The PDK used here is ASAP7 with modified .lib files: the timing, capacitance and power values were changed, while the .lef, .gds and wire RC files are unchanged. All results below are for the modified .lib, and differ from what the original PDK gives.

File: src/rtl/alu_seq_if.sv
// Purpose: bundles the request, response and ALU-side signals of the
//          byte-serial ALU sequencer into one interface.
// Ports:   slave = sequencer view; master = requester/ALU (environment) view.
interface alu_seq_if #(
  parameter int BYTES = 2
);
  localparam int W = 8 * BYTES;

  // requester -> sequencer
  logic         req_valid;
  logic         req_ready;
  logic [2:0]   req_op;
  logic [W-1:0] req_a;
  logic [W-1:0] req_b;
  logic         req_cin;

  // sequencer -> consumer
  logic         rsp_valid;
  logic         rsp_ready;
  logic [W-1:0] rsp_f;
  logic         rsp_carry;
  logic         rsp_zero;
  logic         rsp_ovf;

  // sequencer <-> ALU slice
  logic         alu_en;
  logic         alu_i3;
  logic         alu_i4;
  logic         alu_i5;
  logic         alu_c_in;
  logic [7:0]   alu_r;
  logic [7:0]   alu_s;
  logic [7:0]   alu_f;
  logic         alu_zero;
  logic         alu_c_out;
  logic         alu_overflow;

  modport slave (
    input  req_valid, req_op, req_a, req_b, req_cin, rsp_ready,
           alu_f, alu_zero, alu_c_out, alu_overflow,
    output req_ready, rsp_valid, rsp_f, rsp_carry, rsp_zero, rsp_ovf,
           alu_en, alu_i3, alu_i4, alu_i5, alu_c_in, alu_r, alu_s
  );

  modport master (
    output req_valid, req_op, req_a, req_b, req_cin, rsp_ready,
           alu_f, alu_zero, alu_c_out, alu_overflow,
    input  req_ready, rsp_valid, rsp_f, rsp_carry, rsp_zero, rsp_ovf,
           alu_en, alu_i3, alu_i4, alu_i5, alu_c_in, alu_r, alu_s
  );
endinterface

File: src/rtl/alu_seq.sv
// Purpose: accepts a BYTES-wide op on a valid/ready request, runs it through an
//          8-bit ALU slice one byte per pass (LSB first, carry chained), and
//          returns the assembled result and flags on a valid/ready response.
// Latency: rsp_valid rises BYTES cycles after the accept edge (2*BYTES with
//          ALU_SEQ_SETTLE_EN defined: each byte gets a settle cycle before capture).
// Backpressure: req_ready is low outside IDLE; response is held stable in RESP
//          until rsp_ready.
// Ports:   clk, rst (async, active high); bus = alu_seq_if.slave carrying the
//          req_*, rsp_* and alu_* signals.
module alu_seq #(
  parameter int BYTES = 2
) (
  input logic     clk,
  input logic     rst,
  alu_seq_if.slave bus
);
  localparam int W  = 8 * BYTES;
  localparam int IW = (BYTES > 1) ? $clog2(BYTES) : 1;

  typedef enum logic [1:0] {IDLE, EXEC, RESP} state_t;

  state_t        r_state;
  logic [IW-1:0] r_idx;
  logic [W-1:0]  r_a;       // operands shift right one byte per pass
  logic [W-1:0]  r_b;
  logic [W-1:0]  r_f;
  logic          r_carry;
  logic          r_zacc;
  logic          r_ovf;
  logic          r_req_ready;
  logic          r_rsp_valid;
  logic          r_alu_en;
  logic          r_alu_c_in;
  logic [2:0]    r_alu_i;
  logic [7:0]    r_alu_r;
  logic [7:0]    r_alu_s;

  logic [W-1:0]  w_a_nxt;
  logic [W-1:0]  w_b_nxt;
  logic          w_last;
  logic          w_capture;

  assign w_a_nxt = r_a >> 8;
  assign w_b_nxt = r_b >> 8;
  assign w_last  = (r_idx == IW'(BYTES - 1));

`ifdef ALU_SEQ_SETTLE_EN
  // r_phase=0: settle cycle (operands driven, no capture); r_phase=1: capture.
  logic r_phase;
  assign w_capture = r_phase;
`else
  assign w_capture = 1'b1;
`endif

  always_ff @(posedge clk or posedge rst) begin
    if (rst) begin
      r_state     <= IDLE;
      r_idx       <= '0;
      r_a         <= '0;
      r_b         <= '0;
      r_f         <= '0;
      r_carry     <= 1'b0;
      r_zacc      <= 1'b0;
      r_ovf       <= 1'b0;
      r_req_ready <= 1'b1;
      r_rsp_valid <= 1'b0;
      r_alu_en    <= 1'b0;
      r_alu_c_in  <= 1'b0;
      r_alu_i     <= '0;
      r_alu_r     <= '0;
      r_alu_s     <= '0;
`ifdef ALU_SEQ_SETTLE_EN
      r_phase     <= 1'b0;
`endif
    end else begin
      case (r_state)
        IDLE: begin
          if (bus.req_valid) begin
            // Byte 0 is presented to the ALU in the very next cycle.
            r_a         <= bus.req_a;
            r_b         <= bus.req_b;
            r_alu_r     <= bus.req_a[7:0];
            r_alu_s     <= bus.req_b[7:0];
            r_alu_c_in  <= bus.req_cin;
            r_alu_i     <= bus.req_op;
            r_zacc      <= 1'b1;
            r_idx       <= '0;
            r_alu_en    <= 1'b1;
            r_req_ready <= 1'b0;
`ifdef ALU_SEQ_SETTLE_EN
            r_phase     <= 1'b0;
`endif
            r_state     <= EXEC;
          end
        end
        EXEC: begin
          if (w_capture) begin
            r_f[8*r_idx +: 8] <= bus.alu_f;
            r_carry           <= bus.alu_c_out;
            r_zacc            <= r_zacc & bus.alu_zero;
            r_ovf             <= bus.alu_overflow;
`ifdef ALU_SEQ_SETTLE_EN
            r_phase           <= 1'b0;
`endif
            if (w_last) begin
              // Release the bus and park the ALU drive at zero.
              r_alu_en    <= 1'b0;
              r_alu_r     <= '0;
              r_alu_s     <= '0;
              r_alu_c_in  <= 1'b0;
              r_alu_i     <= '0;
              r_rsp_valid <= 1'b1;
              r_state     <= RESP;
            end else begin
              // The registered c_in for the next byte is the carry-out just captured.
              r_idx      <= r_idx + 1'b1;
              r_a        <= w_a_nxt;
              r_b        <= w_b_nxt;
              r_alu_r    <= w_a_nxt[7:0];
              r_alu_s    <= w_b_nxt[7:0];
              r_alu_c_in <= bus.alu_c_out;
            end
          end else begin
`ifdef ALU_SEQ_SETTLE_EN
            r_phase <= 1'b1;
`endif
          end
        end
        RESP: begin
          if (bus.rsp_ready) begin
            r_rsp_valid <= 1'b0;
            r_req_ready <= 1'b1;
            r_state     <= IDLE;
          end
        end
        default: begin
          r_state     <= IDLE;
          r_alu_en    <= 1'b0;
          r_rsp_valid <= 1'b0;
          r_req_ready <= 1'b1;
        end
      endcase
    end
  end

  assign bus.req_ready = r_req_ready;
  assign bus.rsp_valid = r_rsp_valid;
  assign bus.rsp_f     = r_f;
  assign bus.rsp_carry = r_carry;
  assign bus.rsp_zero  = r_zacc;
  assign bus.rsp_ovf   = r_ovf;
  assign bus.alu_en    = r_alu_en;
  assign bus.alu_i3    = r_alu_i[0];
  assign bus.alu_i4    = r_alu_i[1];
  assign bus.alu_i5    = r_alu_i[2];
  assign bus.alu_c_in  = r_alu_c_in;
  assign bus.alu_r     = r_alu_r;
  assign bus.alu_s     = r_alu_s;
endmodule

File: src/flat_wrapper.sv
// flat-port wrapper written by rule: the top's interface ports become plain ports
module alu_seq_flat 
#(
  parameter int BYTES = 2
)
  (clk, rst, bus_req_valid, bus_req_op, bus_req_a, bus_req_b, bus_req_cin, bus_rsp_ready, bus_alu_f, bus_alu_zero, bus_alu_c_out, bus_alu_overflow, bus_req_ready, bus_rsp_valid, bus_rsp_f, bus_rsp_carry, bus_rsp_zero, bus_rsp_ovf, bus_alu_en, bus_alu_i3, bus_alu_i4, bus_alu_i5, bus_alu_c_in, bus_alu_r, bus_alu_s);
  alu_seq_if #(.BYTES(BYTES)) bus_i ();
  input logic clk;
  input logic rst;
  input wire logic [$bits(bus_i.req_valid)-1:0] bus_req_valid;
  input wire logic [$bits(bus_i.req_op)-1:0] bus_req_op;
  input wire logic [$bits(bus_i.req_a)-1:0] bus_req_a;
  input wire logic [$bits(bus_i.req_b)-1:0] bus_req_b;
  input wire logic [$bits(bus_i.req_cin)-1:0] bus_req_cin;
  input wire logic [$bits(bus_i.rsp_ready)-1:0] bus_rsp_ready;
  input wire logic [$bits(bus_i.alu_f)-1:0] bus_alu_f;
  input wire logic [$bits(bus_i.alu_zero)-1:0] bus_alu_zero;
  input wire logic [$bits(bus_i.alu_c_out)-1:0] bus_alu_c_out;
  input wire logic [$bits(bus_i.alu_overflow)-1:0] bus_alu_overflow;
  output wire logic [$bits(bus_i.req_ready)-1:0] bus_req_ready;
  output wire logic [$bits(bus_i.rsp_valid)-1:0] bus_rsp_valid;
  output wire logic [$bits(bus_i.rsp_f)-1:0] bus_rsp_f;
  output wire logic [$bits(bus_i.rsp_carry)-1:0] bus_rsp_carry;
  output wire logic [$bits(bus_i.rsp_zero)-1:0] bus_rsp_zero;
  output wire logic [$bits(bus_i.rsp_ovf)-1:0] bus_rsp_ovf;
  output wire logic [$bits(bus_i.alu_en)-1:0] bus_alu_en;
  output wire logic [$bits(bus_i.alu_i3)-1:0] bus_alu_i3;
  output wire logic [$bits(bus_i.alu_i4)-1:0] bus_alu_i4;
  output wire logic [$bits(bus_i.alu_i5)-1:0] bus_alu_i5;
  output wire logic [$bits(bus_i.alu_c_in)-1:0] bus_alu_c_in;
  output wire logic [$bits(bus_i.alu_r)-1:0] bus_alu_r;
  output wire logic [$bits(bus_i.alu_s)-1:0] bus_alu_s;
  assign bus_i.req_valid = bus_req_valid;
  assign bus_i.req_op = bus_req_op;
  assign bus_i.req_a = bus_req_a;
  assign bus_i.req_b = bus_req_b;
  assign bus_i.req_cin = bus_req_cin;
  assign bus_i.rsp_ready = bus_rsp_ready;
  assign bus_i.alu_f = bus_alu_f;
  assign bus_i.alu_zero = bus_alu_zero;
  assign bus_i.alu_c_out = bus_alu_c_out;
  assign bus_i.alu_overflow = bus_alu_overflow;
  assign bus_req_ready = bus_i.req_ready;
  assign bus_rsp_valid = bus_i.rsp_valid;
  assign bus_rsp_f = bus_i.rsp_f;
  assign bus_rsp_carry = bus_i.rsp_carry;
  assign bus_rsp_zero = bus_i.rsp_zero;
  assign bus_rsp_ovf = bus_i.rsp_ovf;
  assign bus_alu_en = bus_i.alu_en;
  assign bus_alu_i3 = bus_i.alu_i3;
  assign bus_alu_i4 = bus_i.alu_i4;
  assign bus_alu_i5 = bus_i.alu_i5;
  assign bus_alu_c_in = bus_i.alu_c_in;
  assign bus_alu_r = bus_i.alu_r;
  assign bus_alu_s = bus_i.alu_s;
  alu_seq #(.BYTES(BYTES)) u_core (.clk(clk), .rst(rst), .bus(bus_i));
endmodule
File: config.mk
export PLATFORM = asap7
export DESIGN_NAME = alu_seq_flat
export DESIGN_NICKNAME = d
export VERILOG_FILES = /design/src/rtl/alu_seq_if.sv /design/src/rtl/alu_seq.sv /design/src/flat_wrapper.sv
export SDC_FILE = /design/constraint.sdc
export NUM_CORES = 1
export LEC_CHECK = 0
export BUFFER_PORTS_ARGS = -buffer_cell BUFx4_ASAP7_75t_R
export CORE_MARGIN = 2
export CORE_UTILIZATION = 49
export CORNER = TC
export DETAILED_ROUTE_END_ITERATION = 16
export PLACE_DENSITY_LB_ADDON = 0.3
export SLEW_MARGIN = 20
export SYNTH_ARGS = -nofsm -noshare
export SYNTH_HDL_FRONTEND = slang
export SYNTH_SLANG_ARGS = --single-unit
export TC_NLDM_LIB_FILES = /design/modified/asap7sc7p5t_AO_RVT_TT_nldm_211120.lib /design/modified/asap7sc7p5t_INVBUF_RVT_TT_nldm_220122.lib /design/modified/asap7sc7p5t_OA_RVT_TT_nldm_211120.lib /design/modified/asap7sc7p5t_SIMPLE_RVT_TT_nldm_211120.lib /design/modified/asap7sc7p5t_SEQ_RVT_TT_nldm_220123.lib
File: constraint.sdc
# times in ps, capacitances in fF
create_clock -name clk -period 505 [get_ports clk]
set_input_delay 101 -clock clk [delete_from_list [all_inputs] [get_ports clk]]
set_output_delay 101 -clock clk [all_outputs]
set_load 5 [all_outputs]
File: asap7_excerpts/config.mk
# Some lines of asap7/config.mk
# The design's config.mk overrides what is set with ?=.
export DONT_USE_CELLS          = *x1p*_ASAP7* *xp*_ASAP7*
export DONT_USE_CELLS          += SDF* ICG*
export PLACE_DENSITY ?= 0.60
export MIN_ROUTING_LAYER       ?= M2
export MIN_CLK_ROUTING_LAYER   ?= M4
export MAX_ROUTING_LAYER       ?= M7
File: asap7_excerpts/tech.lef
# Some lines of asap7/lef/asap7_tech_1x_201209.lef
LAYER M2
  TYPE ROUTING ;
  DIRECTION HORIZONTAL ;
  WIDTH 0.018 ;
  PITCH 0.045 0.036 ;
END M2
LAYER M3
  TYPE ROUTING ;
  DIRECTION VERTICAL ;
  PITCH 0.036 ;
  WIDTH 0.018 ;
END M3
LAYER M4
  TYPE ROUTING ;
  DIRECTION HORIZONTAL ;
  PITCH 0.048 ;
  WIDTH 0.024 ;
END M4
LAYER M5
  TYPE ROUTING ;
  DIRECTION VERTICAL ;
  PITCH 0.048 ;
  WIDTH 0.024 ;
END M5
LAYER M6
  TYPE ROUTING ;
  DIRECTION HORIZONTAL ;
  PITCH 0.064 ;
  WIDTH 0.032 ;
END M6
LAYER M7
  TYPE ROUTING ;
  DIRECTION VERTICAL ;
  PITCH 0.064 ;
  WIDTH 0.032 ;
  TYPE ROUTING ;
  DIRECTION VERTICAL ;
END M7
# Some lines of asap7/lef/asap7sc7p5t_28_R_1x_220121a.lef
SITE asap7sc7p5t
  CLASS CORE ;
  SIZE 0.054 BY 0.270 ;
END asap7sc7p5t
File: asap7_excerpts/setRC.tcl
# Some lines of asap7/setRC.tcl
# kohm/um and fF/um, for estimates until the routed wires are extracted.
set_layer_rc -layer M2 -resistance 4.62311E-02 -capacitance 1.84542E-01
set_layer_rc -layer M3 -resistance 3.63251E-02 -capacitance 1.53955E-01
set_layer_rc -layer M4 -resistance 2.03083E-02 -capacitance 1.89434E-01
set_layer_rc -layer M5 -resistance 1.93005E-02 -capacitance 1.71593E-01
set_layer_rc -layer M6 -resistance 1.18619E-02 -capacitance 1.76146E-01
set_layer_rc -layer M7 -resistance 1.25311E-02 -capacitance 1.47030E-01
set_wire_rc -signal -resistance 3.23151E-02 -capacitance 1.73323E-01
set_wire_rc -clock -resistance 5.13971E-02 -capacitance 1.44549E-01
File: asap7_excerpts/modified/cells.lib
/* modified .lib (not the original values) */
/* Excerpt of the modified library that the flow read. It holds, for a selection of cell families,
   the type with the most instances after synthesis of run 1. It also covers part of the worst setup
   path after layout of run 1. Delay tables are given for some arcs of that path, cut to the rows
   and columns near its slews and loads. Of an arc's conditions, only those that set its delay on
   the path are kept. Further tables are examples, with their first few index points only. Units and
   nominal conditions, the same in each file, are given once. Other cells, attributes and tables are
   omitted. */
/* /design/modified/asap7sc7p5t_AO_RVT_TT_nldm_211120.lib (modified) */
library (asap7sc7p5t_AO_RVT_TT_nldm_211120) {
  delay_model : table_lookup;
  capacitive_load_unit (1,ff);
  leakage_power_unit : "1pW";
  time_unit : "1ps";
  voltage_unit : "1V";
  nom_voltage : 0.7;
  lu_table_template (delay_template_7x7_x1) {
    variable_1 : input_net_transition;
    variable_2 : total_output_net_capacitance;
  }
  power_lut_template (power_template_7x7_x1) {
    variable_1 : input_transition_time;
    variable_2 : total_output_net_capacitance;
  }
  cell (AO22x2_ASAP7_75t_R) {
    area : 0.1458;
    leakage_power () {
      value : 226.039;
    }
    pin (Y) {
      direction : output;
      function : "(A1 * A2) + (B1 * B2)";
      internal_power () {
        related_pin : "B2";
        when : "(!A1 * !A2 * B1)";
        rise_power (power_template_7x7_x1) {
          index_1 ("5, 10");
          index_2 ("1.44, 2.88");
          values ( \
            "0.141612, 0.148532", \
            "0.138309, 0.144761" \
          );
        }
      }
    }
    pin (A1) {
      direction : input;
      capacitance : 0.469378;
      rise_capacitance : 0.469378;
      fall_capacitance : 0.468416;
    }
    pin (A2) {
      direction : input;
      capacitance : 0.513984;
      rise_capacitance : 0.507947;
      fall_capacitance : 0.513984;
    }
    pin (B1) {
      direction : input;
      capacitance : 0.50242;
      rise_capacitance : 0.50242;
      fall_capacitance : 0.494724;
    }
    pin (B2) {
      direction : input;
      capacitance : 0.5381;
      rise_capacitance : 0.538072;
      fall_capacitance : 0.5381;
    }
  }
  cell (AOI22x1_ASAP7_75t_R) {
    area : 0.1458;
    pin (Y) {
      direction : output;
      function : "(!A1 * !B1) + (!A1 * !B2) + (!A2 * !B1) + (!A2 * !B2)";
      timing () {
        related_pin : "A2";
        timing_sense : negative_unate;
        timing_type : combinational;
        when : "(A1 * !B1 * B2)";
        cell_rise (delay_template_7x7_x1) {
          index_1 ("80, 160");
          index_2 ("0.72, 1.44");
          values ( \
            "38.7584, 46.418", \
            "51.146, 61.1693" \
          );
        }
      }
    }
    pin (A1) {
      direction : input;
      capacitance : 0.98555;
      rise_capacitance : 0.98555;
      fall_capacitance : 0.969395;
    }
    pin (A2) {
      direction : input;
      capacitance : 1.10903;
      rise_capacitance : 1.10898;
      fall_capacitance : 1.10903;
    }
    pin (B1) {
      direction : input;
      capacitance : 0.899259;
      rise_capacitance : 0.899259;
      fall_capacitance : 0.898391;
    }
    pin (B2) {
      direction : input;
      capacitance : 1.03164;
      rise_capacitance : 1.01875;
      fall_capacitance : 1.03164;
    }
  }
}
/* /design/modified/asap7sc7p5t_INVBUF_RVT_TT_nldm_220122.lib (modified) */
library (asap7sc7p5t_INVBUF_RVT_TT_nldm_211120) {
  lu_table_template (delay_template_7x7_x1) {
    variable_1 : input_net_transition;
    variable_2 : total_output_net_capacitance;
  }
  power_lut_template (power_template_7x7_x1) {
    variable_1 : input_transition_time;
    variable_2 : total_output_net_capacitance;
  }
  cell (BUFx2_ASAP7_75t_R) {
    area : 0.0729;
    leakage_power () {
      value : 111.869;
    }
    pin (Y) {
      direction : output;
      function : "A";
      timing () {
        related_pin : "A";
        timing_sense : positive_unate;
        timing_type : combinational;
        cell_rise (delay_template_7x7_x1) {
          index_1 ("5, 10, 20");
          index_2 ("1.44, 2.88, 5.76");
          values ( \
            "13.0257, 15.576, 20.1715", \
            "14.393, 16.8897, 21.5695", \
            "16.8779, 19.3914, 23.9667" \
          );
        }
      }
    }
    pin (A) {
      direction : input;
      capacitance : 0.577021;
      rise_capacitance : 0.577021;
      fall_capacitance : 0.576968;
    }
  }
  cell (INVx1_ASAP7_75t_R) {
    area : 0.04374;
    leakage_power () {
      value : 89.0163;
    }
    pin (Y) {
      direction : output;
      function : "!A";
      internal_power () {
        related_pin : "A";
        rise_power (power_template_7x7_x1) {
          index_1 ("5, 10, 20");
          index_2 ("0.72, 1.44, 2.88");
          values ( \
            "0.104555, 0.107291, 0.109139", \
            "0.0999638, 0.102545, 0.103335", \
            "0.0983539, 0.0999853, 0.103228" \
          );
        }
      }
    }
    pin (A) {
      direction : input;
      capacitance : 0.849301;
      rise_capacitance : 0.849301;
      fall_capacitance : 0.848916;
    }
  }
  cell (INVx3_ASAP7_75t_R) {
    area : 0.0729;
    pin (Y) {
      direction : output;
      function : "!A";
      timing () {
        related_pin : "A";
        timing_sense : negative_unate;
        timing_type : combinational;
        cell_rise (delay_template_7x7_x1) {
          index_1 ("40, 80");
          index_2 ("23.04, 46.08");
          values ( \
            "66.6838, 108.911", \
            "87.7237, 130.362" \
          );
        }
      }
    }
    pin (A) {
      direction : input;
      capacitance : 2.4206;
      rise_capacitance : 2.41906;
      fall_capacitance : 2.4206;
    }
  }
}
/* /design/modified/asap7sc7p5t_OA_RVT_TT_nldm_211120.lib (modified) */
library (asap7sc7p5t_OA_RVT_TT_nldm_211120) {
  lu_table_template (delay_template_7x7_x1) {
    variable_1 : input_net_transition;
    variable_2 : total_output_net_capacitance;
  }
  cell (OA211x2_ASAP7_75t_R) {
    area : 0.11664;
    leakage_power () {
      value : 155.277;
    }
    pin (Y) {
      direction : output;
      function : "(A1 * B * C) + (A2 * B * C)";
    }
    pin (A1) {
      direction : input;
      capacitance : 0.507616;
      rise_capacitance : 0.502448;
      fall_capacitance : 0.507616;
    }
    pin (A2) {
      direction : input;
      capacitance : 0.537584;
      rise_capacitance : 0.537317;
      fall_capacitance : 0.537584;
    }
    pin (B) {
      direction : input;
      capacitance : 0.409564;
      rise_capacitance : 0.409564;
      fall_capacitance : 0.403051;
    }
    pin (C) {
      direction : input;
      capacitance : 0.420632;
      rise_capacitance : 0.420632;
      fall_capacitance : 0.41169;
    }
  }
  cell (OAI21x1_ASAP7_75t_R) {
    area : 0.11664;
    pin (Y) {
      direction : output;
      function : "(!A1 * !A2) + (!B)";
      timing () {
        related_pin : "A1";
        timing_sense : negative_unate;
        timing_type : combinational;
        cell_fall (delay_template_7x7_x1) {
          index_1 ("80, 160");
          index_2 ("11.52, 23.04, 46.08");
          values ( \
            "51.3558, 81.3156, 140.543", \
            "65.0069, 98.1881, 158.083" \
          );
        }
      }
    }
    pin (A1) {
      direction : input;
      capacitance : 1.1569;
      rise_capacitance : 1.1569;
      fall_capacitance : 1.14093;
    }
    pin (A2) {
      direction : input;
      capacitance : 0.990597;
      rise_capacitance : 0.990597;
      fall_capacitance : 0.990519;
    }
    pin (B) {
      direction : input;
      capacitance : 1.30072;
      rise_capacitance : 1.29849;
      fall_capacitance : 1.30072;
    }
  }
}
/* /design/modified/asap7sc7p5t_SIMPLE_RVT_TT_nldm_211120.lib (modified) */
library (asap7sc7p5t_SIMPLE_RVT_TT_nldm_211120) {
  lu_table_template (delay_template_7x7_x1) {
    variable_1 : input_net_transition;
    variable_2 : total_output_net_capacitance;
  }
  cell (AND3x1_ASAP7_75t_R) {
    area : 0.08748;
    leakage_power () {
      value : 94.7144;
    }
    pin (Y) {
      direction : output;
      function : "(A * B * C)";
      timing () {
        related_pin : "A";
        timing_sense : positive_unate;
        timing_type : combinational;
        cell_rise (delay_template_7x7_x1) {
          index_1 ("5, 10");
          index_2 ("0.72, 1.44");
          values ( \
            "19.0558, 22.3465", \
            "20.1831, 23.515" \
          );
        }
      }
    }
    pin (A) {
      direction : input;
      capacitance : 0.819759;
      rise_capacitance : 0.818852;
      fall_capacitance : 0.819759;
    }
    pin (B) {
      direction : input;
      capacitance : 0.768691;
      rise_capacitance : 0.768691;
      fall_capacitance : 0.75213;
    }
    pin (C) {
      direction : input;
      capacitance : 0.767683;
      rise_capacitance : 0.767683;
      fall_capacitance : 0.749595;
    }
  }
  cell (NAND2x1_ASAP7_75t_R) {
    area : 0.08748;
    leakage_power () {
      value : 79.3749;
    }
    pin (Y) {
      direction : output;
      function : "(!A) + (!B)";
      timing () {
        related_pin : "A";
        timing_sense : negative_unate;
        timing_type : combinational;
        cell_rise (delay_template_7x7_x1) {
          index_1 ("5, 10");
          index_2 ("0.72, 1.44");
          values ( \
            "12.0374, 15.4759", \
            "14.0273, 17.5786" \
          );
        }
      }
    }
    pin (A) {
      direction : input;
      capacitance : 0.980281;
      rise_capacitance : 0.980281;
      fall_capacitance : 0.944431;
    }
    pin (B) {
      direction : input;
      capacitance : 0.980428;
      rise_capacitance : 0.978955;
      fall_capacitance : 0.980428;
    }
  }
  cell (NOR2x1_ASAP7_75t_R) {
    area : 0.08748;
    leakage_power () {
      value : 134.583;
    }
    pin (Y) {
      direction : output;
      function : "(!A * !B)";
      timing () {
        related_pin : "A";
        timing_sense : negative_unate;
        timing_type : combinational;
        cell_rise (delay_template_7x7_x1) {
          index_1 ("5, 10, 20");
          index_2 ("0.72, 1.44");
          values ( \
            "7.50189, 9.76969", \
            "8.71725, 11.003", \
            "10.6469, 13.1903" \
          );
        }
      }
    }
    pin (A) {
      direction : input;
      capacitance : 1.21165;
      rise_capacitance : 1.16613;
      fall_capacitance : 1.21165;
    }
    pin (B) {
      direction : input;
      capacitance : 1.23079;
      rise_capacitance : 1.23079;
      fall_capacitance : 1.2278;
    }
  }
  cell (OR4x1_ASAP7_75t_R) {
    area : 0.10206;
    leakage_power () {
      value : 136.793;
    }
    pin (Y) {
      direction : output;
      function : "(A) + (B) + (C) + (D)";
      timing () {
        related_pin : "A";
        timing_sense : positive_unate;
        timing_type : combinational;
        cell_rise (delay_template_7x7_x1) {
          index_1 ("5, 10");
          index_2 ("0.72, 1.44");
          values ( \
            "14.7112, 18.0528", \
            "16.5586, 19.8844" \
          );
        }
      }
    }
    pin (A) {
      direction : input;
      capacitance : 0.590213;
      rise_capacitance : 0.590213;
      fall_capacitance : 0.586573;
    }
    pin (B) {
      direction : input;
      capacitance : 0.546336;
      rise_capacitance : 0.535663;
      fall_capacitance : 0.546336;
    }
    pin (C) {
      direction : input;
      capacitance : 0.542299;
      rise_capacitance : 0.531659;
      fall_capacitance : 0.542299;
    }
    pin (D) {
      direction : input;
      capacitance : 0.56156;
      rise_capacitance : 0.549244;
      fall_capacitance : 0.56156;
    }
  }
  cell (TIEHIx1_ASAP7_75t_R) {
    area : 0.04374;
    leakage_power () {
      value : 1.54323;
    }
    pin (H) {
      direction : output;
      function : "1";
    }
  }
}
/* /design/modified/asap7sc7p5t_SEQ_RVT_TT_nldm_220123.lib (modified) */
library (asap7sc7p5t_SEQ_RVT_TT_nldm_220123) {
  lu_table_template (delay_template_7x7) {
    variable_1 : input_net_transition;
    variable_2 : total_output_net_capacitance;
  }
  power_lut_template (passive_power_template_7x1) {
    variable_1 : input_transition_time;
  }
  cell (DFFASRHQNx1_ASAP7_75t_R) {
    area : 0.37908;
    leakage_power () {
      value : 502.086;
    }
    pin (QN) {
      direction : output;
      function : "IQN";
      timing () {
        related_pin : "CLK";
        timing_sense : non_unate;
        timing_type : rising_edge;
        cell_fall (delay_template_7x7) {
          index_1 ("20, 40");
          index_2 ("2.88, 5.76, 11.52");
          values ( \
            "92.5519, 109.744, 137.42", \
            "99.8066, 117.004, 144.699" \
          );
        }
      }
    }
    pin (CLK) {
      direction : input;
      capacitance : 0.620285;
      rise_capacitance : 0.620285;
      fall_capacitance : 0.617869;
      internal_power () {
        when : "(!D * !RESETN * !SETN * !QN)";
        rise_power (passive_power_template_7x1) {
          index_1 ("5, 10");
          values ( \
            "0.205601, 0.203363" \
          );
        }
      }
    }
    pin (D) {
      direction : input;
      capacitance : 0.75265;
      rise_capacitance : 0.75265;
      fall_capacitance : 0.748732;
    }
    pin (RESETN) {
      direction : input;
      capacitance : 0.991319;
      rise_capacitance : 0.991319;
      fall_capacitance : 0.988014;
    }
    pin (SETN) {
      direction : input;
      capacitance : 1.44646;
      rise_capacitance : 1.4435;
      fall_capacitance : 1.44646;
    }
    ff (IQN,IQNN) {
      clear : "!SETN";
      clocked_on : "CLK";
      next_state : "!D";
      preset : "!RESETN";
    }
  }
}
(results with the modified .lib)
# The excerpt's cells in the synthesized netlist of run 1

Cells by type:

| cell type                     | number | area (µm²) |
|---|---|---|
| INVx1                         | 64     | 2.799 |
| DFFASRHQNx1                   | 61     | 23.124 |
| AO22x2                        | 19     | 2.770 |
| NAND2x1                       | 19     | 1.662 |
| AOI22x1                       | 18     | 2.624 |
| OA211x2                       | 18     | 2.100 |
| OR4x1                         | 17     | 1.735 |
| BUFx2                         | 10     | 0.729 |
| AND3x1                        | 9      | 0.787 |
| OAI21x1                       | 2      | 0.233 |
| NOR2x1                        | 1      | 0.087 |
| INVx3                         | 1      | 0.073 |
| TIEHIx1                       | 1      | 0.044 |
| types not in the excerpt (17) | 59     | 7.305 |
| all cells                     | 299    | 46.073 |

# Cell delays on the worst setup path of the routed design of run 1

With extracted wires. A load is pins plus wire; the timer also models wire resistance, so a delay can differ from the table's value at that load.

Kind: register -> register
Launch clock arrival: 47.1 ps

Arcs:

| cell type   | timing arc | edge in and out | wire delay to the input (ps) | input slew (ps) | fanout | load capacitance (fF) | arc delay (ps) |
|---|---|---|---|---|---|---|---|
| DFFASRHQNx1 | CLK->QN    | rise->fall      | 0.0                          | 26.0            | 2      | 3.21                  | 96.6 |
| INVx3       | A->Y       | fall->rise      | 0.2                          | 52.2            | 30     | 23.70                 | 72.4 |
| OAI21x1     | A1->Y      | rise->fall      | 5.0                          | 113.9           | 17     | 21.16                 | 80.9 |
| AOI22x1     | A2->Y      | fall->rise      | 6.2                          | 139.1           | 1      | 1.04                  | 52.1 |

Data arrival time: 360.6 ps
Data required time: 523.7 ps
Slack: 163.0 ps

(results with the modified .lib)
==> impl_metrics.csv, run 1 <==
group,metric,value,unit
run_status,status,"finished clean",
worst_setup_path,cp-start-kind,"flip-flop",
cts,clk_pin_slew,29,ps
power,p_per_area,12500,nW/um^2
sta,finalCriticalPeriod,342,ps
synthesis,yosysSeqAreaShare,0.502,
cells_and_area,final_cells,513,
cells_and_area,mostFrequentLayoutCell,"BUFx4",
cells_and_area,multiInputGateArea,16.2,um^2
worst_setup_path,crit_chain,"INVx3 -> OAI21x1 -> AOI22x1",
synthesis,synth_top_area_cell,"DFFASRHQNx1",
worst_setup_path,worstPathMaxFanout,30,
cells_and_area,drive_gt1_frac,0.377,
cells_and_area,fillerInstances,472,
worst_setup_path,r2r_start,"u_core.r_state[0]",
worst_setup_path,reg2regPathDepth,3,
run,cap_violations,0,
global_routing,grt_pass1_vias,3146,
sta,setup_viol,0,
sta,fin_setup_tns,0,ps
global_routing,gr-total-overflow,0,
min_path,hold_end,"u_core.bus.rsp_zero",
cts,clk_latency,48,ps
sta,rsz0062_at_grt,"false",
die,core,90.8,um^2
worst_setup_path,worstSetupEndpointType,"flip-flop",
cts,postCtsSetupBuffers,0,
worst_setup_path,crit_buf_inv,1,
routing,wire_per_inst,2.02,um
routing,dr.pass1.iters,4,
die,start_util,0.507,
die,boundaryPins,93,
sta,fmax,2920,MHz
cells_and_area,final_cell_mix,"BUFx4 (93), INVx1 (63), DFFASRHQNx1 (61), TIEHIx1 (61)",
synthesis,syn_area,46.1,um^2
sta,worstMarginPinSlew,186,ps
sta,skew,5.29,ps
min_path,worstHoldStart,"u_core.bus.rsp_zero",
worst_setup_path,path_delay_family,"compound AO/OA/AOI/OAI gates",
min_path,holdPathStages,1,
worst_setup_path,timing.rr.end,"u_core.bus.alu_s[3]",
routing,wl,1040,um
place,dp.cells,499,
sta,report.final.hold_viol_count,0,
global_routing,grt_max_degree,45,
synthesis,yosys-top-cells-area,"DFFASRHQNx1 (50%), INVx1 (6.1%), AO22x2 (6.0%)",
sta,holdWs,71.7,ps
global_routing,globalRouteTotalUtil,0.0679,
worst_setup_path,crit_slowest_cell,"DFFASRHQNx1",
cts,cts_made_buffers,9,
routing,route.detailed.drc,0,
die,rows,35,
routing,avgViaCountPerCell,6.53,
place,routabilityCongestion,0.563,
cts,clkSinkCount,61,
cts,holdBufCountCts,0,
power,p_leak,46.8,nW
sta,slew_headroom,0.418,
cts,root_buffer,"BUFx2",
die,fp.dieW,13.7,um
place,port-buffer-count,92,
routing,ant_nets,0,
global_routing,grt_pass1_wl,1660,um
min_path,hp-class,"reg -> reg",
power,peakVddDrop,3430,uV
cells_and_area,seq_area,23.1,um^2
cts,cts_max_level,3,
worst_setup_path,path_class,"reg -> reg",
cells_and_area,area_growth,26.3,%
sta,min_period_over_period,0.677,
synthesis,syn_area_per_cell,0.154,um^2
worst_setup_path,required,524,ps
synthesis,synth_warnings,1,
sta,finalMaxSlewViolations,0,
synthesis,synth_cell_types,30,
cells_and_area,nets,491,
die,die_y,13.7,um
routing,vias,3348,
cts,cts_tree,"done",
synthesis,synth_cells,299,
die,dieArea,188,um^2
worst_setup_path,worst-path-stages,3,
worst_setup_path,critPathMaxStageDelay,97,ps
routing,first_iter_violations,93,
synthesis,synth_seq_cells,61,
synthesis,yosysTopAreaCellShare,0.502,
cells_and_area,diodes,0,
worst_setup_path,r2r_setup_slack,163,ps
cts,cts_resized,0,
place,dp_hpwl,787,um
cts,cts_max_path_buffers,2,
worst_setup_path,crit_arrival,361,ps
[cell families after synthesis]
logic type / count (synthesis) / share of synthesized area
other: 1 / 0.000949
AOI/OAI and AO/OA: 81 / 0.221
and+or+nand+nor: 62 / 0.131
DFF: 61 / 0.502
buffers and inverters: 94 / 0.145
[routing by layer]
metal | global-route usage | vias to the layer above | routed length [um]
M1 | - | 1228 | -
M6 | 0 | 0 | 0
M7 | 0 | - | 0
M3 | 0.123 | 293 | 469
M2 | 0.143 | 1765 | 341
M4 | 0.0398 | 62 | 160
M5 | 0.0291 | 0 | 63
[cell usage after synthesis]
cell type     n
AO21x1       10
NAND3x2       1
INVx8         1
TIEHIx1       1
BUFx3         6
AND3x1        9
OR4x1        17
DFFASRHQNx1  61
OR2x2         1
AND2x2        1
AND4x1        8
INVx1        64
NAND2x1      19
AO21x2        8
BUFx12f       6
OAI21x1       2
OR3x1         4
INVx4         1
OA21x2        2
BUFx2        10
AO22x2       19
AOI21x1       1
AO32x1        2
INVx3         1
NOR2x1        1
OA211x2      18
BUFx6f        5
OA31x2        1
AOI22x1      18
NAND2x2       1
[stage by stage]
| step | utilization | power (W) | cell area, um^2 | setup WS (ps) |
|---|---|---|---|---|
| final | 0.641 | 0.000726 | 58.2 | 163 |
| after global routing | 0.641 | 0.000758 | 58.2 | 153 |
| after CTS | 0.641 | 0.000729 | 58.2 | 169 |
| after detailed placement | 0.628 | 0.000654 | 57.0 | 170 |
| after global placement | 0.628 | 0.000649 | 57.0 | 176 |
| after floorplan | - | 0.000594 | 48.7 | 170 |
[how the worst max path moves through the flow]
stage / slack, ps / to / from
2_1_floorplan: 170 / u_core.bus.req_ready / rst
3_3_place_gp: 176 / u_core.r_alu_i[2] / u_core.r_state[0]
3_5_place_dp: 170 / u_core.r_alu_i[0] / u_core.r_state[0]
4_1_cts: 169 / u_core.bus.alu_s[4] / u_core.r_state[0]
5_1_grt: 153 / u_core.bus.alu_s[3] / u_core.r_state[0]
6_report: 163 / u_core.bus.alu_s[3] / u_core.r_state[0]
[layout make-up]
type,instances,share of cell area
clock inverters,2,0.00200
clock buffers,12,0.0180
multi-input cells,143,0.279
well taps,70,0.0351
tie cells,61,0.0458
flip-flops and latches,61,0.397
repair buffers,97,0.169
inverters,67,0.0539
[worst register-to-register path, stage delays in order, from the launching register on]
cell and delay, ps:
DFFASRHQNx1 97, INVx3 73, OAI21x1 86, AOI22x1 58
[where the power goes]
group          internal [W]  leakage (nW)  total [W]  switching, W
sequential         0.000183          18.2   0.000227     0.0000434
clock             0.0000182          1.11  0.0000777     0.0000595
combinational      0.000145          27.4   0.000422      0.000276
[sequential cells by signal, indices dropped and copies added (netlist names)]
signal                count
u_core.bus.rsp_f         16
u_core.bus.alu_r          8
u_core.bus.alu_s          8
u_core.r_a                8
u_core.r_b                8
u_core.r_alu_i            3
u_core.r_state            2
u_core.bus.alu_c_in       1
u_core.bus.alu_en         1
u_core.bus.req_ready      1
u_core.bus.rsp_carry      1
u_core.bus.rsp_ovf        1
u_core.bus.rsp_valid      1
u_core.bus.rsp_zero       1
u_core.r_idx              1
Power figures use the tool's default switching activity.
==> run 2: changes to the inputs <==
--- a/config.mk
+++ b/config.mk
@@ -5,6 +5,7 @@
 export SDC_FILE = /design/constraint.sdc
 export NUM_CORES = 1
 export LEC_CHECK = 0
+export ABC_AREA = 1
 export BUFFER_PORTS_ARGS = -buffer_cell BUFx4_ASAP7_75t_R
 export CORE_MARGIN = 2
 export CORE_UTILIZATION = 49
==> constraint.sdc (replaced) <==
# times in ps, capacitances in fF
create_clock -name clk -period 300 [get_ports clk]
set_input_delay 60 -clock clk [delete_from_list [all_inputs] [get_ports clk]]
set_output_delay 60 -clock clk [all_outputs]
set_load 5 [all_outputs]
(results with the modified .lib)
==> impl_metrics.csv, run 2 <==
group,metric,value,unit
sta,report.final.hold_viol_count,0,
power,p_sw_frac,0.574,
run_status,status,"finished clean",
worst_setup_path,required,328,ps
global_routing,globalRouteTotalUtil,0.0684,
routing,ant_nets,0,
sta,worstMarginPinSlew,121,ps
synthesis,synth_cell_types,18,
sta,finalCriticalPeriod,266,ps
cells_and_area,diodes,0,
power,combPwrFrac,0.613,
sta,setup_viol,0,
worst_setup_path,crit_start,"u_core.r_state[0]",
routing,wl,1070,um
synthesis,yosysTopAreaCellShare,0.479,
synthesis,yosys-top-cells-area,"DFFASRHQNx1 (48%), NOR2x1 (13%), NAND2x1 (10%)",
global_routing,grt_pass1_vias,3254,
power,p_leak,51.6,nW
worst_setup_path,path_delay_family,"flip-flops",
sta,slew_headroom,0.622,
cells_and_area,nets,572,
die,fp.dieW,13.9,um
power,p_switching,0.000743,W
die,rows,36,
power,p_clk_frac,0.103,
power,internal_power,0.000551,W
cts,root_buffer,"BUFx2",
sta,worst_slack,34.5,ps
sta,fmax,3770,MHz
place,dp.cells,582,
die,boundaryPins,93,
cts,cts_max_path_buffers,2,
cts,holdBufCountCts,0,
worst_setup_path,cp-start-kind,"flip-flop",
sta,skew,4.89,ps
place,dp_hpwl,829,um
worst_setup_path,crit_arrival,293,ps
cts,cts_resized,0,
place,port-buffer-count,92,
worst_setup_path,worstSetupEndpointType,"flip-flop",
power,p_seq_frac,0.284,
cells_and_area,area_growth,30.9,%
worst_setup_path,reg2regPathDepth,5,
min_path,holdPathStages,3,
global_routing,grt_pass1_wl,1720,um
cts,cts_made_buffers,9,
sta,min_period_over_period,0.885,
worst_setup_path,path_class,"reg -> reg",
die,core,95.5,um^2
cts,clk_latency,48,ps
die,dieArea,194,um^2
cts,clkSinkCount,61,
routing,route.detailed.drc,0,
synthesis,synthTopCellsByCount,"NOR2x1 (70), INVx1 (67), DFFASRHQNx1 (61)",
synthesis,synth_top_area_cell,"DFFASRHQNx1",
routing,avgViaCountPerCell,5.80,
cts,clk_pin_slew,28,ps
power,peakVddDrop,6620,uV
min_path,hp-class,"in -> reg",
place,routabilityCongestion,0.554,
routing,first_iter_violations,64,
global_routing,gr-total-overflow,0,
sta,rsz0062_at_grt,"false",
worst_setup_path,crit_slowest_cell,"DFFASRHQNx1",
synthesis,synth_warnings,1,
worst_setup_path,worstPathMaxFanout,21,
synthesis,synth_top_flop_cell,"DFFASRHQNx1",
routing,dr.pass1.iters,4,
cells_and_area,drive_gt1_frac,0.280,
synthesis,synth_most_common_cell,"NOR2x1",
cells_and_area,mostFrequentLayoutCell,"BUFx4",
synthesis,yosysSeqAreaShare,0.479,
sta,holdWs,23.8,ps
routing,vias,3465,
worst_setup_path,critPathMaxStageDelay,100,ps
synthesis,synth_cells,366,
cells_and_area,final_cells,597,
min_path,worstHoldStart,"bus_alu_zero",
die,start_util,0.505,
synthesis,async_flop_share,1.00,
worst_setup_path,worst-path-stages,5,
cells_and_area,largest_reg_flops,16,
cells_and_area,final_cell_mix,"BUFx4 (95), NOR2x1 (70), INVx1 (66)",
synthesis,syn_area_per_cell,0.132,um^2
sta,fin_setup_tns,0,ps
sta,finalMaxSlewViolations,0,
worst_setup_path,crit_chain,"INVx3 -> NAND2x2 -> BUFx3 -> NAND2x1 -> OA21x2",
worst_setup_path,r2r_start,"u_core.r_state[0]",
synthesis,synth_seq_cells,61,
worst_setup_path,crit_buf_inv,2,
cts,postCtsSetupBuffers,0,
routing,wire_per_inst,1.78,um
global_routing,grt_max_degree,41,
cts,cts_max_level,3,
synthesis,syn_area,48.3,um^2
power,p_per_area,20500,nW/um^2
die,die_y,13.9,um
cts,cts_tree,"done",
place,pre_cts_ws,36.8,ps
run,cap_violations,0,
[run 2: final timing paths]
check                                       to  slack (ps)
max                         u_core.bus.rsp_ovf          34
max in group asynchronous       u_core.r_b[11]         174
min in group asynchronous  u_core.bus.alu_s[6]          26
max reg2reg                 u_core.bus.rsp_ovf          34
min                        u_core.bus.rsp_zero          24
min reg2reg                  u_core.r_alu_i[1]          70
[run 2: worst reg2reg max path, stage by stage, from the launching register on]
cell	delay [ps]
DFFASRHQNx1	100
INVx3	40
NAND2x2	18
BUFx3	36
NAND2x1	31
OA21x2	23
[run 2: cell families after synthesis]
kind of cell           count (synthesis)  share of synthesized area
AOI/OAI and AO/OA                     64                      0.146
buffers and inverters                 91                      0.101
other                                  1                   0.000906
and+or+nand+nor                      149                      0.273
DFF                                   61                      0.479
[run 2: power groups by stage]
stage                     clock (W)  combinational [W]  sequential [W]
after global routing       0.000141           0.000839        0.000374
after global placement            0           0.000791        0.000373
after detailed placement          0           0.000797        0.000375
after floorplan                   0           0.000646        0.000367
final                      0.000133           0.000793        0.000368
after CTS                  0.000134           0.000802        0.000369
[run 2: cell type report]
type	instances	area (um^2)
clock inverter	2	0.117
tap	72	2.10
inverter	71	3.22
tie	61	2.67
clock buffer	13	1.11
fill	550	32.3
multi-input combinational	213	20.2
sequential	61	23.1
timing repair buffer	104	10.6
[run 2: per-stage QoR]
stage / area, um^2 / total power [W] / utilization
finish: 63.2 / 0.00129 / 0.661
global route: 63.2 / 0.00135 / 0.661
CTS: 63.2 / 0.00130 / 0.661
detailed placement: 62.0 / 0.00117 / 0.649
global placement: 62.0 / 0.00116 / 0.649
floorplan: 50.9 / 0.00101 / -
[run 2: per-layer routing]
| layer | track usage | vias to the layer above | routed length (um) |
|---|---|---|---|
| M1 | - | 1342 | - |
| M2 | 0.152 | 1838 | 391 |
| M3 | 0.119 | 224 | 470 |
| M4 | 0.0374 | 61 | 138 |
| M5 | 0.0310 | 0 | 63 |
| M6 | 0 | 0 | 0 |
| M7 | 0 | - | 0 |
==> run 3: changes to the inputs <==
--- a/config.mk
+++ b/config.mk
@@ -8,7 +8,7 @@
 export ABC_AREA = 1
 export BUFFER_PORTS_ARGS = -buffer_cell BUFx4_ASAP7_75t_R
 export CORE_MARGIN = 2
-export CORE_UTILIZATION = 49
+export CORE_UTILIZATION = 39
 export CORNER = TC
 export DETAILED_ROUTE_END_ITERATION = 16
 export PLACE_DENSITY_LB_ADDON = 0.3
(results with the modified .lib)
==> impl_metrics.csv, run 3 (synthesis gave the netlist of run 2 again) <==
group,metric,value,unit
routing,wire_per_inst,1.74,um
sta,rsz0062_at_grt,"false",
routing,dr.pass1.iters,4,
worst_setup_path,worstPathMaxFanout,36,
sta,min_period_over_period,0.964,
routing,wl,1060,um
place,port-buffer-count,92,
run,cap_violations,0,
power,p_leak,52.1,nW
cells_and_area,mostFrequentLayoutCell,"BUFx4",
die,die_y,15.1,um
place,pre_cts_ws,16.9,ps
sta,fmax,3460,MHz
place,dp.cells,590,
die,start_util,0.404,
cts,postCtsSetupBuffers,0,
worst_setup_path,r2r_setup_slack,11,ps
place,dp_hpwl,830,um
run_status,status,"finished clean",
cts,cts_tree,"done",
cts,holdBufCountCts,0,
sta,fin_setup_tns,0,ps
routing,vias,3322,
sta,worst_slack,10.7,ps
place,routabilityCongestion,0.546,
sta,finalCriticalPeriod,289,ps
cells_and_area,diodes,0,
power,p_sw_frac,0.564,
min_path,hp-class,"in -> reg",
global_routing,globalRouteTotalUtil,0.0568,
cts,cts_resized,0,
global_routing,grt_pass1_vias,3196,
power,combPwrFrac,0.600,
power,internal_power,0.000570,W
die,rows,40,
worst_setup_path,path_class,"reg -> reg",
cells_and_area,final_cell_mix,"BUFx4 (103), NOR2x1 (70), INVx1 (66)",
global_routing,grt_pass1_wl,1660,um
sta,holdWs,29.4,ps
sta,worstMarginPinSlew,127,ps
die,core,120,um^2
worst_setup_path,cp-start-kind,"flip-flop",
cts,clk_pin_slew,18,ps
cells_and_area,fillerInstances,676,
power,p_seq_frac,0.284,
routing,avgViaCountPerCell,5.49,
die,fp.dieW,15.1,um
routing,route.detailed.drc,0,
routing,ant_nets,0,
cells_and_area,nets,572,
cts,cts_max_level,3,
cells_and_area,final_cells,605,
die,boundaryPins,93,
cts,cts_max_path_buffers,2,
cells_and_area,largest_reg_flops,16,
worst_setup_path,required,322,ps
global_routing,gr-total-overflow,0,
sta,setup_viol,0,
cts,cts_made_buffers,9,
routing,first_iter_violations,66,
sta,slew_headroom,0.603,
worst_setup_path,worstSetupEndpointType,"flip-flop",
sta,skew,2.89,ps
cells_and_area,area_growth,32.1,%
power,p_per_area,20500,nW/um^2
cts,clk_latency,47,ps
power,total_power,0.00131,W
die,dieArea,229,um^2
cts,clkSinkCount,61,
sta,report.final.hold_viol_count,0,
worst_setup_path,crit_arrival,311,ps
global_routing,grt_max_degree,39,
cts,root_buffer,"BUFx4",
power,p_clk_frac,0.116,
sta,finalMaxSlewViolations,0,
cells_and_area,drive_gt1_frac,0.280,
power,p_switching,0.000738,W
power,peakVddDrop,9820,uV
run 3: worst paths after layout:
| path | startpoint | to | cells past startpoint |
|---|---|---|---|
| max | u_core.r_state[0] | u_core.bus.alu_r[3] | 5 |
| min | bus_alu_zero | u_core.bus.rsp_zero | 3 |
| max in group asynchronous | rst | u_core.r_a[13] | 3 |
| min in group asynchronous | rst | u_core.bus.rsp_zero | 2 |
| min reg2reg | u_core.r_a[12] | u_core.r_a[12] | 1 |
| max reg2reg | u_core.r_state[0] | u_core.bus.alu_r[3] | 5 |
run 3: through the flow:
stage          area, um^2  utilization
3_5_place_dp         62.1        0.520
6_report             63.8        0.533
5_1_grt              63.8        0.533
2_1_floorplan        50.9            -
3_3_place_gp         62.1        0.520
4_1_cts              63.8        0.533
run 3: area by class of cell:
class | instances | area (um^2) | share of cell area
inverter | 71 | 3.22 | 0.0505
clock inverter | 1 | 0.0583 | 0.000915
timing repair buffer | 104 | 10.6 | 0.166
sequential | 61 | 23.1 | 0.363
tap | 80 | 2.33 | 0.0366
tie | 61 | 2.67 | 0.0418
clock buffer | 14 | 1.56 | 0.0245
multi-input combinational | 213 | 20.2 | 0.317
run 3: metal layers:
layer  wire length (um)  track usage  vias up
M4                  128       0.0316       65
M2                  417        0.129     1714
M3                  441       0.0942      201
M5                   67       0.0274        0
M1                    -            -     1342
M7                    0            0        -
M6                    0            0        0
run 3: power by group through the flow:
stage	clock network (W)	registers, W	logic [W]
2_1_floorplan	0	0.000367	0.000646
3_3_place_gp	0	0.000374	0.000788
3_5_place_dp	0	0.000376	0.000792
4_1_cts	0.000155	0.000372	0.000795
5_1_grt	0.000163	0.000377	0.000831
6_report	0.000151	0.000371	0.000785
run 3: worst max-delay path: stages, from the launching register on:
cell and delay (ps):
DFFASRHQNx1 109, INVx3 42, OAI21x1 28, BUFx6f 31
NAND2x1 26, OAI21x1 11
